$ cat config.mk
export PLATFORM = asap7
export DESIGN_NAME = accel_spi_reader
export DESIGN_NICKNAME = d
export VERILOG_FILES = /design/src/rtl/accel_spi_reader.sv
export SDC_FILE = /design/constraint.sdc
export NUM_CORES = 1
export LEC_CHECK = 0
export ABC_CLOCK_PERIOD_IN_PS = 490
export BUFFER_PORTS_ARGS = -buffer_cell BUFx4_ASAP7_75t_R
export CORE_ASPECT_RATIO = 1.2
export CORE_UTILIZATION = 60
export CORNER = TC
export DETAILED_ROUTE_END_ITERATION = 6
export PLACE_DENSITY_LB_ADDON = 0.15
export SYNTH_ARGS = -nofsm -noshare
export SYNTH_HDL_FRONTEND = slang
export SYNTH_SLANG_ARGS = --single-unit
$ cat constraint.sdc
# times in ps, capacitances in fF
create_clock -name iCLK -period 490 [get_ports iCLK]
set_input_delay 147 -clock iCLK [delete_from_list [all_inputs] [get_ports iCLK]]
set_output_delay 147 -clock iCLK [all_outputs]
set_load 10 [all_outputs]
$ cat src/rtl/accel_spi_reader.sv
// Accelerometer SPI reader: writes the sensor setup registers after reset, then reads the
// 10-bit X-axis sample over mode-3 SPI whenever the data-ready interrupt is high in IDLE.
module accel_spi_reader #(
    parameter int unsigned CLK_DIV = 8,
    parameter int unsigned CS_GAP  = 32
) (
    input  logic       iCLK,
    input  logic       iRSTN,
    input  logic       iG_INT1,
    input  logic       iSPI_SDI,
    output logic       oSPI_CSN,
    output logic       oSPI_CLK,
    output logic       oSPI_SDO,
    output logic [9:0] oDIG,
    output logic       oDATA_INT
);
    localparam int unsigned GW = $clog2(CS_GAP + 2);

    typedef enum logic [2:0] {
        StInit,
        StInitGap,
        StIdle,
        StRead,
        StReadGap
    } state_e;

    state_e        r_state;
    logic [1:0]    r_idx;
    logic          r_int_meta;
    logic          r_int_sync;
    logic [7:0]    r_div;
    logic [5:0]    r_edge;
    logic [GW-1:0] r_gap;
    logic [23:0]   r_tx;
    logic [15:0]   r_rx;
    logic          r_csn;
    logic          r_sclk;
    logic          r_sdo;
    logic          r_dint;
    logic [9:0]    r_dig;

    logic [15:0] w_word;
    logic [5:0]  w_last_edge;
    logic        w_tick;
    logic        w_is_read;

    always_comb begin
        w_word = 16'h3100;
        case (r_idx)
            2'd0: w_word = 16'h3100;
            2'd1: w_word = 16'h2C0A;
            2'd2: w_word = 16'h2E80;
            2'd3: w_word = 16'h2D08;
        endcase
    end

    assign w_is_read   = (r_state == StRead);
    // Edge 2B (even) is the chip-select release, CLK_DIV cycles after the last rise.
    assign w_last_edge = w_is_read ? 6'd48 : 6'd32;
    assign w_tick      = (r_div == 8'(CLK_DIV - 1));

    always_ff @(posedge iCLK or negedge iRSTN) begin
        if (!iRSTN) begin
            r_state    <= StInit;
            r_idx      <= 2'd0;
            r_int_meta <= 1'b0;
            r_int_sync <= 1'b0;
            r_div      <= 8'd0;
            r_edge     <= 6'd0;
            r_gap      <= '0;
            r_tx       <= 24'd0;
            r_rx       <= 16'd0;
            r_csn      <= 1'b1;
            r_sclk     <= 1'b1;
            r_sdo      <= 1'b0;
            r_dint     <= 1'b0;
            r_dig      <= 10'd0;
        end else begin
            r_int_meta <= iG_INT1;
            r_int_sync <= r_int_meta;
            case (r_state)
                StInit, StRead: begin
                    if (r_csn) begin
                        // Entry cycle: drop chip select and present the first bit.
                        r_csn  <= 1'b0;
                        r_div  <= 8'd0;
                        r_edge <= 6'd0;
                        if (w_is_read) begin
                            r_sdo  <= 1'b1;
                            r_tx   <= {7'h72, 17'h0};
                            r_dint <= 1'b1;
                        end else begin
                            r_sdo <= w_word[15];
                            r_tx  <= {w_word[14:0], 9'h0};
                        end
                    end else if (w_tick) begin
                        r_div  <= 8'd0;
                        r_edge <= r_edge + 6'd1;
                        if (r_edge == w_last_edge) begin
                            r_csn  <= 1'b1;
                            r_sclk <= 1'b1;
                            r_sdo  <= 1'b0;
                            r_gap  <= '0;
                            if (w_is_read) begin
                                r_dig   <= {r_rx[1:0], r_rx[15:8]};
                                r_dint  <= 1'b0;
                                r_state <= StReadGap;
                            end else begin
                                r_state <= StInitGap;
                            end
                        end else if (!r_edge[0]) begin
                            r_sclk <= 1'b0;
                            // The first bit is already on the line from the entry cycle.
                            if (r_edge != 6'd0) begin
                                r_sdo <= r_tx[23];
                                r_tx  <= {r_tx[22:0], 1'b0};
                            end
                        end else begin
                            r_sclk <= 1'b1;
                            r_rx   <= {r_rx[14:0], iSPI_SDI};
                        end
                    end else begin
                        r_div <= r_div + 8'd1;
                    end
                end
                StInitGap: begin
                    if (r_gap == GW'(CS_GAP)) begin
                        r_idx   <= r_idx + 2'd1;
                        r_state <= (r_idx == 2'd3) ? StIdle : StInit;
                    end else begin
                        r_gap <= r_gap + GW'(1);
                    end
                end
                StIdle: begin
                    if (r_int_sync) begin
                        r_state <= StRead;
                    end
                end
                StReadGap: begin
                    if (r_gap == GW'(CS_GAP)) begin
                        r_state <= StIdle;
                    end else begin
                        r_gap <= r_gap + GW'(1);
                    end
                end
                default: r_state <= StInit;
            endcase
        end
    end

    assign oSPI_CSN  = r_csn;
    assign oSPI_CLK  = r_sclk;
    assign oSPI_SDO  = r_sdo;
    assign oDIG      = r_dig;
    assign oDATA_INT = r_dint;

endmodule

Yosys cells after proc, flatten, opt, wreduce, memory -nomap -nowiden --
Cells that the tools add are included.
Word-level totals: register bits after elaboration 81, output and inout bits 14, word-level logic and storage cells 102, input port bits 4
Operators by class: add/sub/neg operators 4, equality and inequality tests 20, mux-type cells 42, reductions and logical operators 20, bitwise logic cells 2
Operators with widths (count):
- 2-to-1 mux 24 bit | 6
- one-hot mux 16 bit (4 select lines) | 1
- 2-to-1 mux 6 bit | 6
- 2-to-1 mux 3 bit | 7
- AND reduction 5 bit | 4
- 2-to-1 mux 1 bit | 16
- 2-to-1 mux 8 bit | 2
- inequality test 2 bit, second input constant | 8
- adder 6 x 1 -> 6 bit, second input constant | 2
- one-hot mux 3 bit (4 select lines) | 1
- one-hot mux 6 bit (2 select lines) | 1
- adder 8 x 1 -> 8 bit, second input constant | 1
- == test 8 x 3 -> 1 bit, second input constant | 1
- AND reduction 4 bit | 2
- nonzero test 2 bit | 4
- == test 3 x 2 -> 1 bit, second input constant | 2
- == test 6 bit | 1
- == test 6 bit, second input constant | 1
- AND reduction 6 bit | 1
- nonzero test 6 bit | 1
- 2-to-1 mux 5 bit | 1
- == test 2 bit, second input constant | 2
- AND reduction 2 bit | 2
- OR reduction 2 bit | 2
- 12 further kinds | 13

Longest topological paths before layout --
Gate-level depths: netlist of run 1.
word-level depth 7, depth in mapped cells 9, gate-level depth less buffers 6

Worst setup path before layout of run 1 --
No wires, ideal clock.
path kind reg2reg, from reg r_div[4], to reg r_tx[18], arrival time 282.7 ps, library setup time 28.5 ps, stages on the path, launching flop included 8, setup slack 178.9 ps, data required time 461.5 ps, path buffers 1, clock period less this slack 311.1 ps, path through DFFASRHQNx1 > AND5x1 > NAND2x1 > OR3x1 > OA22x2 > BUFx4f > AO221x1 > OAI21x1
Between the ends: longest elaborated chain between the ends 3
Ends and longest elaborated chain:
- start: declaration | line 31 | logic [7:0] r_div;
- start signal: assignment | line 123 | r_div <= r_div + 8'd1;
- == test 8 x 3 -> 1 bit | line 60 | assign w_tick = (r_div == 8'(CLK_DIV - 1));
- nonzero test 2 bit (no source line)
- AND reduction 5 bit (no source line)
- end signal: assignment | line 90 | r_tx <= {7'h72, 17'h0};
- end signal: assignment | line 94 | r_tx <= {w_word[14:0], 9'h0};
- end signal: assignment | line 116 | r_tx <= {r_tx[22:0], 1'b0};
- end: declaration | line 34 | logic [23:0] r_tx;
Every way passes these cells. A chain may end at the register's enable or synchronous reset.

Worst setup path in the final report of run 1 --
from reg r_edge[0], to reg r_dig[4], in the netlist oDIG[4]
Between the ends: longest elaborated chain between the ends 2
Ends and longest elaborated chain:
- start: declaration | line 32 | logic [5:0] r_edge;
- start signal: assignment | line 98 | r_edge <= r_edge + 6'd1;
- == test 6 bit | line 99 | if (r_edge == w_last_edge) begin
- AND reduction 5 bit (no source line)
- end signal: assignment | line 105 | r_dig <= {r_rx[1:0], r_rx[15:8]};
- end: declaration | line 40 | logic [9:0] r_dig;
Every way passes these cells.

==> results of run 1 <==
==> routing by layer <==
metal | routed length [um] | share of wire | vias to the layer above
M1 | - | - | 1292
M2 | 297 | 0.35 | 1944
M3 | 474 | 0.55 | 191
M4 | 68 | 0.079 | 21
M5 | 18 | 0.021 | 0
M6 | 0 | 0 | 0
M7 | 0 | 0 | -
==> layout make-up <==
cell class | instances | area [sq um]
flip-flops and latches | 71 | 26.9
fillers | 429 | 25.0
multi-input cells | 211 | 21.9
tie cells | 71 | 3.11
repair buffers | 22 | 2.17
well taps | 74 | 2.16
inverters | 48 | 2.11
clock buffers | 13 | 1.31
==> per-stage QoR <==
stage,hold WS (ps),utilization,setup WS (ps)
4_1_cts,47.4,0.704,89.9
2_1_floorplan,46.6,-,179
5_1_grt,49.6,0.704,77.0
6_report,47.4,0.704,88.2
3_3_place_gp,48.0,0.689,108
3_5_place_dp,48.7,0.689,96.6
==> cells in the final DEF, fill, tap and decap left out, types with 6 or more instances in the layout <==
cell	n
OAI21x1	6
OA21x2	29
AOI21x1	22
BUFx2	10
NAND2x1	21
AND3x1	29
INVx1	47
AND2x2	7
DFFASRHQNx1	71
TIEHIx1	71
BUFx4	17
AO21x1	29
NOR2x1	8
OR3x1	10
==> power by group through the flow <==
stage / Sequential, W / Clock [W] / Combinational [W]
floorplan: 0.000102 / 0 / 0.00000427
global placement: 0.000102 / 0 / 0.00000832
detailed placement: 0.000102 / 0 / 0.00000840
CTS: 0.0000984 / 0.0000982 / 0.00000840
global route: 0.0000983 / 0.000104 / 0.00000946
finish: 0.0000984 / 0.0000981 / 0.00000856
==> state kept, by name (all words and copies together), names as in the netlist, 2 cells and up <==
name and count:
r_rx 16, r_tx 14, oDIG 10, r_div 8, r_edge 6, r_gap 6
r_state 3, r_idx 2
==> kinds of logic (layout without fill, tap and decap cells) <==
group,after synthesis,after routing
XOR/XNOR,6,6
flip-flops,71,71
AO/OA/AOI/OAI,108,108
other,1,71
buffers and inverters,65,83
AND/OR/NAND/NOR,97,97
==> path summary, 6_finish.rpt <==
check | slack, ps | to | depth (start not counted) | startpoint
hold / removal | 47 | r_int_sync | 1 | r_int_meta
setup / recovery | 88 | oDIG[4] | 5 | r_edge[0]
max in group asynchronous | 298 | oDIG[0] | 2 | iRSTN
min in group asynchronous | 100 | r_gap[1] | 1 | iRSTN
hold reg to reg | 47 | r_int_sync | 1 | r_int_meta
setup reg to reg | 88 | oDIG[4] | 5 | r_edge[0]
==> reports/results.ini, run 1 <==
[status]
status=complete, no violations

[power]
finalPower_w=0.000205
p_clk_frac=0.478
p_comb_frac=0.042
p_leak_nw=46.8
swShare=0.302
powerDensity_nw_per_um2=3440
ir_worst_vdd_v=0.00108
intPower_w=0.000143
p_sw_w=0.0000619
p_seq_frac=0.480

[yosys]
ys_seq_area_frac=0.514
synthFlopType=DFFASRHQNx1
yosys.area_share.simple=0.174
synth_xor_area_frac=0.0184
synth_compound_area_frac=0.225
syn_area_per_cell_sq_um=0.150
ys_top_cells_by_area=DFFASRHQNx1 51%, OA21x2 5.7%, AOI21x1 4.9%
ys_ff_latch=71
syn_inst=348
synth_top_area_frac=0.514
synthTopCellsByCount=71 x DFFASRHQNx1, 47 x INVx1, 29 x AND3x1, 29 x AO21x1, 29 x OA21x2
synth.largest_area_cell=DFFASRHQNx1
synthArstFlopShare=1.00
synthAdderAreaFrac=0
synth_warnings=1
synth_comb_area_leader=compound AO/OA/AOI/OAI gates
synth_cell_types=34
synth_area_sq_um=52.4
synth_most_common_cell=DFFASRHQNx1

[setup_path]
crit_family=simple AND/OR/NAND/NOR gates
critPathMostFrequentCell=OR5x1
max_stage_delay_ps=89
cp_num_buf_inv=1
cp.required_ps=534
cp_max_fo=20
crit_type=register to register
path_cells=INVx2, OR5x1, OR5x1, NOR2x1, OA21x2
endpoint_kind=register
critPathSlowestCell=DFFASRHQNx1
cp_data_arrival_time_ps=446
startpoint_type=register

[clock_network]
postCtsSetupBuffers=0
cts_tree=built
hold_buffers=0
numClockSinks=71
cts_resized=0
htree_levels=3
cts_buffer_depth=2
path_clk_slew_ps=33
clkLatencyLatePin_ps=63
cts_made_buffers=9
clockRootBuffer=BUFx2

[flow_run]
cap_violations=0

[cells_and_area]
fin_nets=438
area_growth_pct=13.9
stdcell_count=510
fin_area_sq_um=59.6
antenna_cells=0
layout-drive-gt1-share=0.202

[sta]
finalSetupTns_ps=0
tightest_slew_ps=179
fin_skew_ps=6.47
slew_violations=0
finalCritPeriodShare=0.820
max_slew_margin=0.440
fin_crit_ps=402
rsz0062_at_grt=false
setup_viol=0
fmax_mhz=2490
hold_viol_final=0

[global_routing]
first_global_vias=3293
grt_pass1_wl_mm=1.46
busiest_layer=M3
grt_use_m3=0.191
grt_max_degree=56
grt-ovfl-total=0
grt.m2_usage=0.185
gr-usage-m4=0.0233
track_usage=0.0873

[placed_design]
routabilityCongestion=0.529
place_inst=497
dp.final_hpwl_um=611
placed_area_sq_um=58.3
io_buffers=17

[drt]
dr.pass1.iters=4
wirelength_um=858
wire_per_inst_um=1.68
drtIter0Drc=106
drc=0
via_per_inst=6.76
vias=3448
ant_nets=0

[hold_path]
hp-class=register to register

[floorplan]
dieArea_sq_um=129
io-pin-count=18
initial_core_util=0.618
coreArea_sq_um=84.7
die_h_um=12.2
rows=37
dieWidth_um=10.5

Power figures use the tool's default switching activity.
==> run 2: changes to the inputs <==
--- a/config.mk
+++ b/config.mk
@@ -5,7 +5,7 @@
 export SDC_FILE = /design/constraint.sdc
 export NUM_CORES = 1
 export LEC_CHECK = 0
-export ABC_CLOCK_PERIOD_IN_PS = 490
+export ABC_CLOCK_PERIOD_IN_PS = 420
 export BUFFER_PORTS_ARGS = -buffer_cell BUFx4_ASAP7_75t_R
 export CORE_ASPECT_RATIO = 1.2
 export CORE_UTILIZATION = 60
==> constraint.sdc (replaced) <==
# times in ps, capacitances in fF
create_clock -name iCLK -period 420 [get_ports iCLK]
set_input_delay 126 -clock iCLK [delete_from_list [all_inputs] [get_ports iCLK]]
set_output_delay 126 -clock iCLK [all_outputs]
set_load 10 [all_outputs]
==> run 2 against run 1 <==
Sequential cell count did not move. Largest power group is now the clock network. Global-route usage about the same. Worst hold slack got worse by 0.76 ps. Highest routed layer unchanged. Via count is 1.5% higher. First-iteration DRC count increased by 5.7%.
==> reports/results.ini, run 2 (synthesized netlist as in run 1, its figures left out) <==
[sta]
hold_viol_final=0
max_slew_margin=0.387
rsz0062_at_grt=false
tightest_slew_ps=196
setup_viol=0
fmax_mhz=2620
setup_ws_ps=38.7
finalSetupTns_ps=0
slew_violations=0
fin_skew_ps=7.44
finalCritPeriodShare=0.908
fin_crit_ps=381

[drt]
drc=0
wire_per_inst_um=1.67
drtIter0Drc=112
vias=3501
ant_nets=0
wirelength_um=856
via_per_inst=6.81
dr.pass1.iters=4

[power]
p_leak_nw=47.4
swShare=0.314
ir_worst_vdd_v=0.00126
p_comb_frac=0.039
intPower_w=0.000169
powerDensity_nw_per_um2=4100
p_clk_frac=0.494
p_seq_frac=0.467
p_sw_w=0.0000772

[placed_design]
dp.final_hpwl_um=599
place_inst=499
io_buffers=17
pre_cts_ws_ps=89.0
routabilityCongestion=0.535

[setup_path]
crit_type=register to output pin
endpoint_kind=output pin
cp_max_fo=15
cp_data_arrival_time_ps=255
startpoint_type=register
cp.required_ps=294

[clock_network]
hold_buffers=0
postCtsSetupBuffers=0
cts_buffer_depth=2
cts_made_buffers=9
cts_resized=0
cts_tree=built
path_clk_slew_ps=35
numClockSinks=71
clockRootBuffer=BUFx2
htree_levels=3
clkLatencyLatePin_ps=66

[cells_and_area]
stdcell_count=514
fin_nets=440
layout-drive-gt1-share=0.209
num-fill-cells=458
largest_register_ffs=16
antenna_cells=0
mostFrequentLayoutCells=71 x DFFASRHQNx1, 71 x TIEHIx1, 47 x INVx1
top_register=r_rx
area_growth_pct=14.5

[flow_run]
cap_violations=0

[floorplan]
io-pin-count=18
coreArea_sq_um=84.7
dieWidth_um=10.5
rows=37
initial_core_util=0.618
dieArea_sq_um=129
die_h_um=12.2

[global_routing]
grt_max_degree=72
first_global_vias=3198
track_usage=0.0871
grt_pass1_wl_mm=1.46
grt-ovfl-total=0

[hold_path]
hp-class=register to register

[status]
status=complete, no violations

[run 2: cell types whose count changed in the layout (fill, tap and decap cells not counted)]
cell   change
INVx3      +2
BUFx3      +2
[run 2: power groups by stage]
stage	combinational, W	clock, W	sequential (W)
6_report	0.00000966	0.000121	0.000115
4_1_cts	0.00000952	0.000122	0.000115
2_1_floorplan	0.00000497	0	0.000119
3_5_place_dp	0.00000952	0	0.000119
3_3_place_gp	0.00000950	0	0.000119
5_1_grt	0.0000106	0.000128	0.000115
[run 2: final timing paths]
kind / to / from / slack [ps] / cells past startpoint
setup / recovery: oSPI_CSN / oSPI_CSN / 39 / 2
hold / removal: r_int_sync / r_int_meta / 47 / 1
setup reg to reg: r_gap[5] / r_state[1] / 78 / 7
hold reg to reg: r_int_sync / r_int_meta / 47 / 1
max in group asynchronous: oSPI_CSN / iRSTN / 245 / 1
min in group asynchronous: r_gap[0] / iRSTN / 77 / 1
[run 2: area by class of cell]
cell class,instances,area (sq um),area share
clock inverters,2,0.146,0.00243
repair buffers,24,2.35,0.0391
flip-flops and latches,71,26.9,0.449
well taps,74,2.16,0.0360
multi-input cells,211,21.9,0.365
clock buffers,13,1.31,0.0219
tie cells,71,3.11,0.0518
inverters,48,2.11,0.0353
[run 2: metal layers]
| metal | wire (um) | GRT usage |
|---|---|---|
| M6 | 0 | 0 |
| M3 | 462 | 0.185 |
| M2 | 295 | 0.190 |
| M7 | 0 | 0 |
| M5 | 16 | 0.0237 |
| M4 | 82 | 0.0281 |
[run 2: critical path, cell delays in order (launching register included)]
cell and delay (ps):
DFFASRHQNx1 69, INVx1 57, BUFx4 60
[run 2: through the flow]
stage | instance area, sq um | utilization | hold WS [ps] | power [W]
2_1_floorplan | 55.4 | - | 46.6 | 0.000124
3_3_place_gp | 58.5 | 0.691 | 48.8 | 0.000128
3_5_place_dp | 58.5 | 0.691 | 49.6 | 0.000128
4_1_cts | 60.0 | 0.708 | 47.7 | 0.000246
5_1_grt | 60.0 | 0.708 | 48.9 | 0.000253
6_report | 60.0 | 0.708 | 46.6 | 0.000246
==> run 3: changes to the inputs <==
--- a/config.mk
+++ b/config.mk
@@ -7,11 +7,12 @@
 export LEC_CHECK = 0
 export ABC_CLOCK_PERIOD_IN_PS = 420
 export BUFFER_PORTS_ARGS = -buffer_cell BUFx4_ASAP7_75t_R
+export CAP_MARGIN = 40
 export CORE_ASPECT_RATIO = 1.2
 export CORE_UTILIZATION = 60
 export CORNER = TC
 export DETAILED_ROUTE_END_ITERATION = 6
-export PLACE_DENSITY_LB_ADDON = 0.15
+export PLACE_DENSITY = 0.8
 export SYNTH_ARGS = -nofsm -noshare
 export SYNTH_HDL_FRONTEND = slang
 export SYNTH_SLANG_ARGS = --single-unit
==> constraint.sdc (replaced) <==
# times in ps, capacitances in fF
create_clock -name iCLK -period 420 [get_ports iCLK]
set_input_delay 126 -clock iCLK [delete_from_list [all_inputs] [get_ports iCLK]]
set_output_delay 126 -clock iCLK [all_outputs]
set_load 0.5 [all_outputs]
==> run 3 against run 2 <==
First-iteration DRC count shrank 8.0%. Critical path type unchanged. Core utilization grew 0.22 points. Combinational power grew 2.3%. Register-to-register slack gained 8 ps. Total power shrank 0.26%.
==> reports/results.ini, run 3 (synthesized netlist as in run 1, its figures left out) <==
[status]
status=complete, no violations

[drt]
dr.pass1.iters=4
drtIter0Drc=103
dr_wl_m4_um=73
wirelength_um=846
drt-m2-wl_um=297
drc=0
via_per_inst=6.64
m3_length_um=455
wire_per_inst_um=1.64
vias=3428
ant_nets=0

[sta]
fmax_mhz=2720
setup_viol=0
fin_crit_ps=367
finalCritPeriodShare=0.874
worst_hold_slack_ps=45.5
slew_violations=0
hold_viol_final=0
rsz0062_at_grt=false
tightest_slew_ps=134
max_slew_margin=0.581
finalSetupTns_ps=0
fin_skew_ps=5.71

[floorplan]
initial_core_util=0.618
dieArea_sq_um=129
dieWidth_um=10.5
rows=37
io-pin-count=18
coreArea_sq_um=84.7
die_h_um=12.2

[hold_path]
hp-class=register to register

[clock_network]
cts_made_buffers=9
clkLatencyLatePin_ps=65
numClockSinks=71
cts_tree=built
path_clk_slew_ps=34
cts_resized=0
clockRootBuffer=BUFx2
cts_buffer_depth=2
postCtsSetupBuffers=0
hold_buffers=0
htree_levels=3

[power]
p_seq_frac=0.468
swShare=0.310
finalPower_w=0.000245
p_comb_frac=0.040
powerDensity_nw_per_um2=4070
p_clk_frac=0.491
intPower_w=0.000169
p_sw_w=0.0000761
p_leak_nw=47.7
ir_worst_vdd_v=0.00141

[global_routing]
grt_pass1_wl_mm=1.44
track_usage=0.0871
grt_max_degree=57
first_global_vias=3211
grt-ovfl-total=0

[setup_path]
cp_data_arrival_time_ps=241
startpoint_type=register
crit_type=register to output pin
endpoint_kind=output pin
cp_max_fo=15
cp.required_ps=294

[placed_design]
io_buffers=17
routabilityCongestion=0.546
place_inst=500
dp.final_hpwl_um=618

[flow_run]
cap_violations=0

[cells_and_area]
fin_nets=441
mostFrequentLayoutCells=71 x DFFASRHQNx1, 71 x TIEHIx1, 47 x INVx1
antenna_cells=0
stdcell_count=516
layout-drive-gt1-share=0.213
largest_register_ffs=16
post-route-util=0.710
num-fill-cells=431
top_register=r_rx
area_growth_pct=14.9

## run 3: changes by cell type in the layout (fill, tap and decap cells not counted), sizes merged
cell  change
BUF       +2
## run 3: worst max-delay path, stage by stage (launching register included)
cell         delay, ps
DFFASRHQNx1         68
INVx1               58
BUFx4               48
## run 3: metal layers
layer / vias up / track usage / part of all wire
M1: 1301 / - / -
M2: 1933 / 0.179 / 0.35
M3: 174 / 0.188 / 0.54
M4: 20 / 0.0293 / 0.086
M5: 0 / 0.0286 / 0.022
M6: 0 / 0 / 0
M7: - / 0 / 0
## run 3: stage by stage
stage | cell area (sq um) | setup WS [ps]
final | 60.2 | 53.0
after global routing | 60.2 | 38.6
after CTS | 60.2 | 52.9
after detailed placement | 58.7 | 90.6
after global placement | 58.7 | 97.6
after floorplan | 55.4 | 109
## run 3: worst paths after layout
check	start	endpoint	slack, ps	cells past startpoint
max	oSPI_CSN	oSPI_CSN	53	2
min	r_int_meta	r_int_sync	45	1
max reg2reg	r_edge[0]	r_tx[10]	86	7
min reg2reg	r_int_meta	r_int_sync	45	1
max in group asynchronous	iRSTN	r_tx[16]	249	2
min in group asynchronous	iRSTN	r_div[6]	80	1
## run 3: cell type report
type / count / area [sq um] / share of cell area
sequential: 71 / 26.9 / 0.447
clock inverter: 2 / 0.146 / 0.00242
tie: 71 / 3.11 / 0.0516
inverter: 48 / 2.11 / 0.0351
multi-input combinational: 211 / 21.9 / 0.364
clock buffer: 14 / 1.36 / 0.0225
tap: 74 / 2.16 / 0.0359
timing repair buffer: 25 / 2.49 / 0.0414
## run 3: power groups by stage
stage          Combinational, W  Sequential [W]  Clock (W)
3_5_place_dp         0.00000975        0.000119          0
2_1_floorplan        0.00000497        0.000119          0
3_3_place_gp         0.00000971        0.000119          0
6_report             0.00000988        0.000115   0.000120
5_1_grt               0.0000108        0.000115   0.000129
4_1_cts              0.00000974        0.000115   0.000122
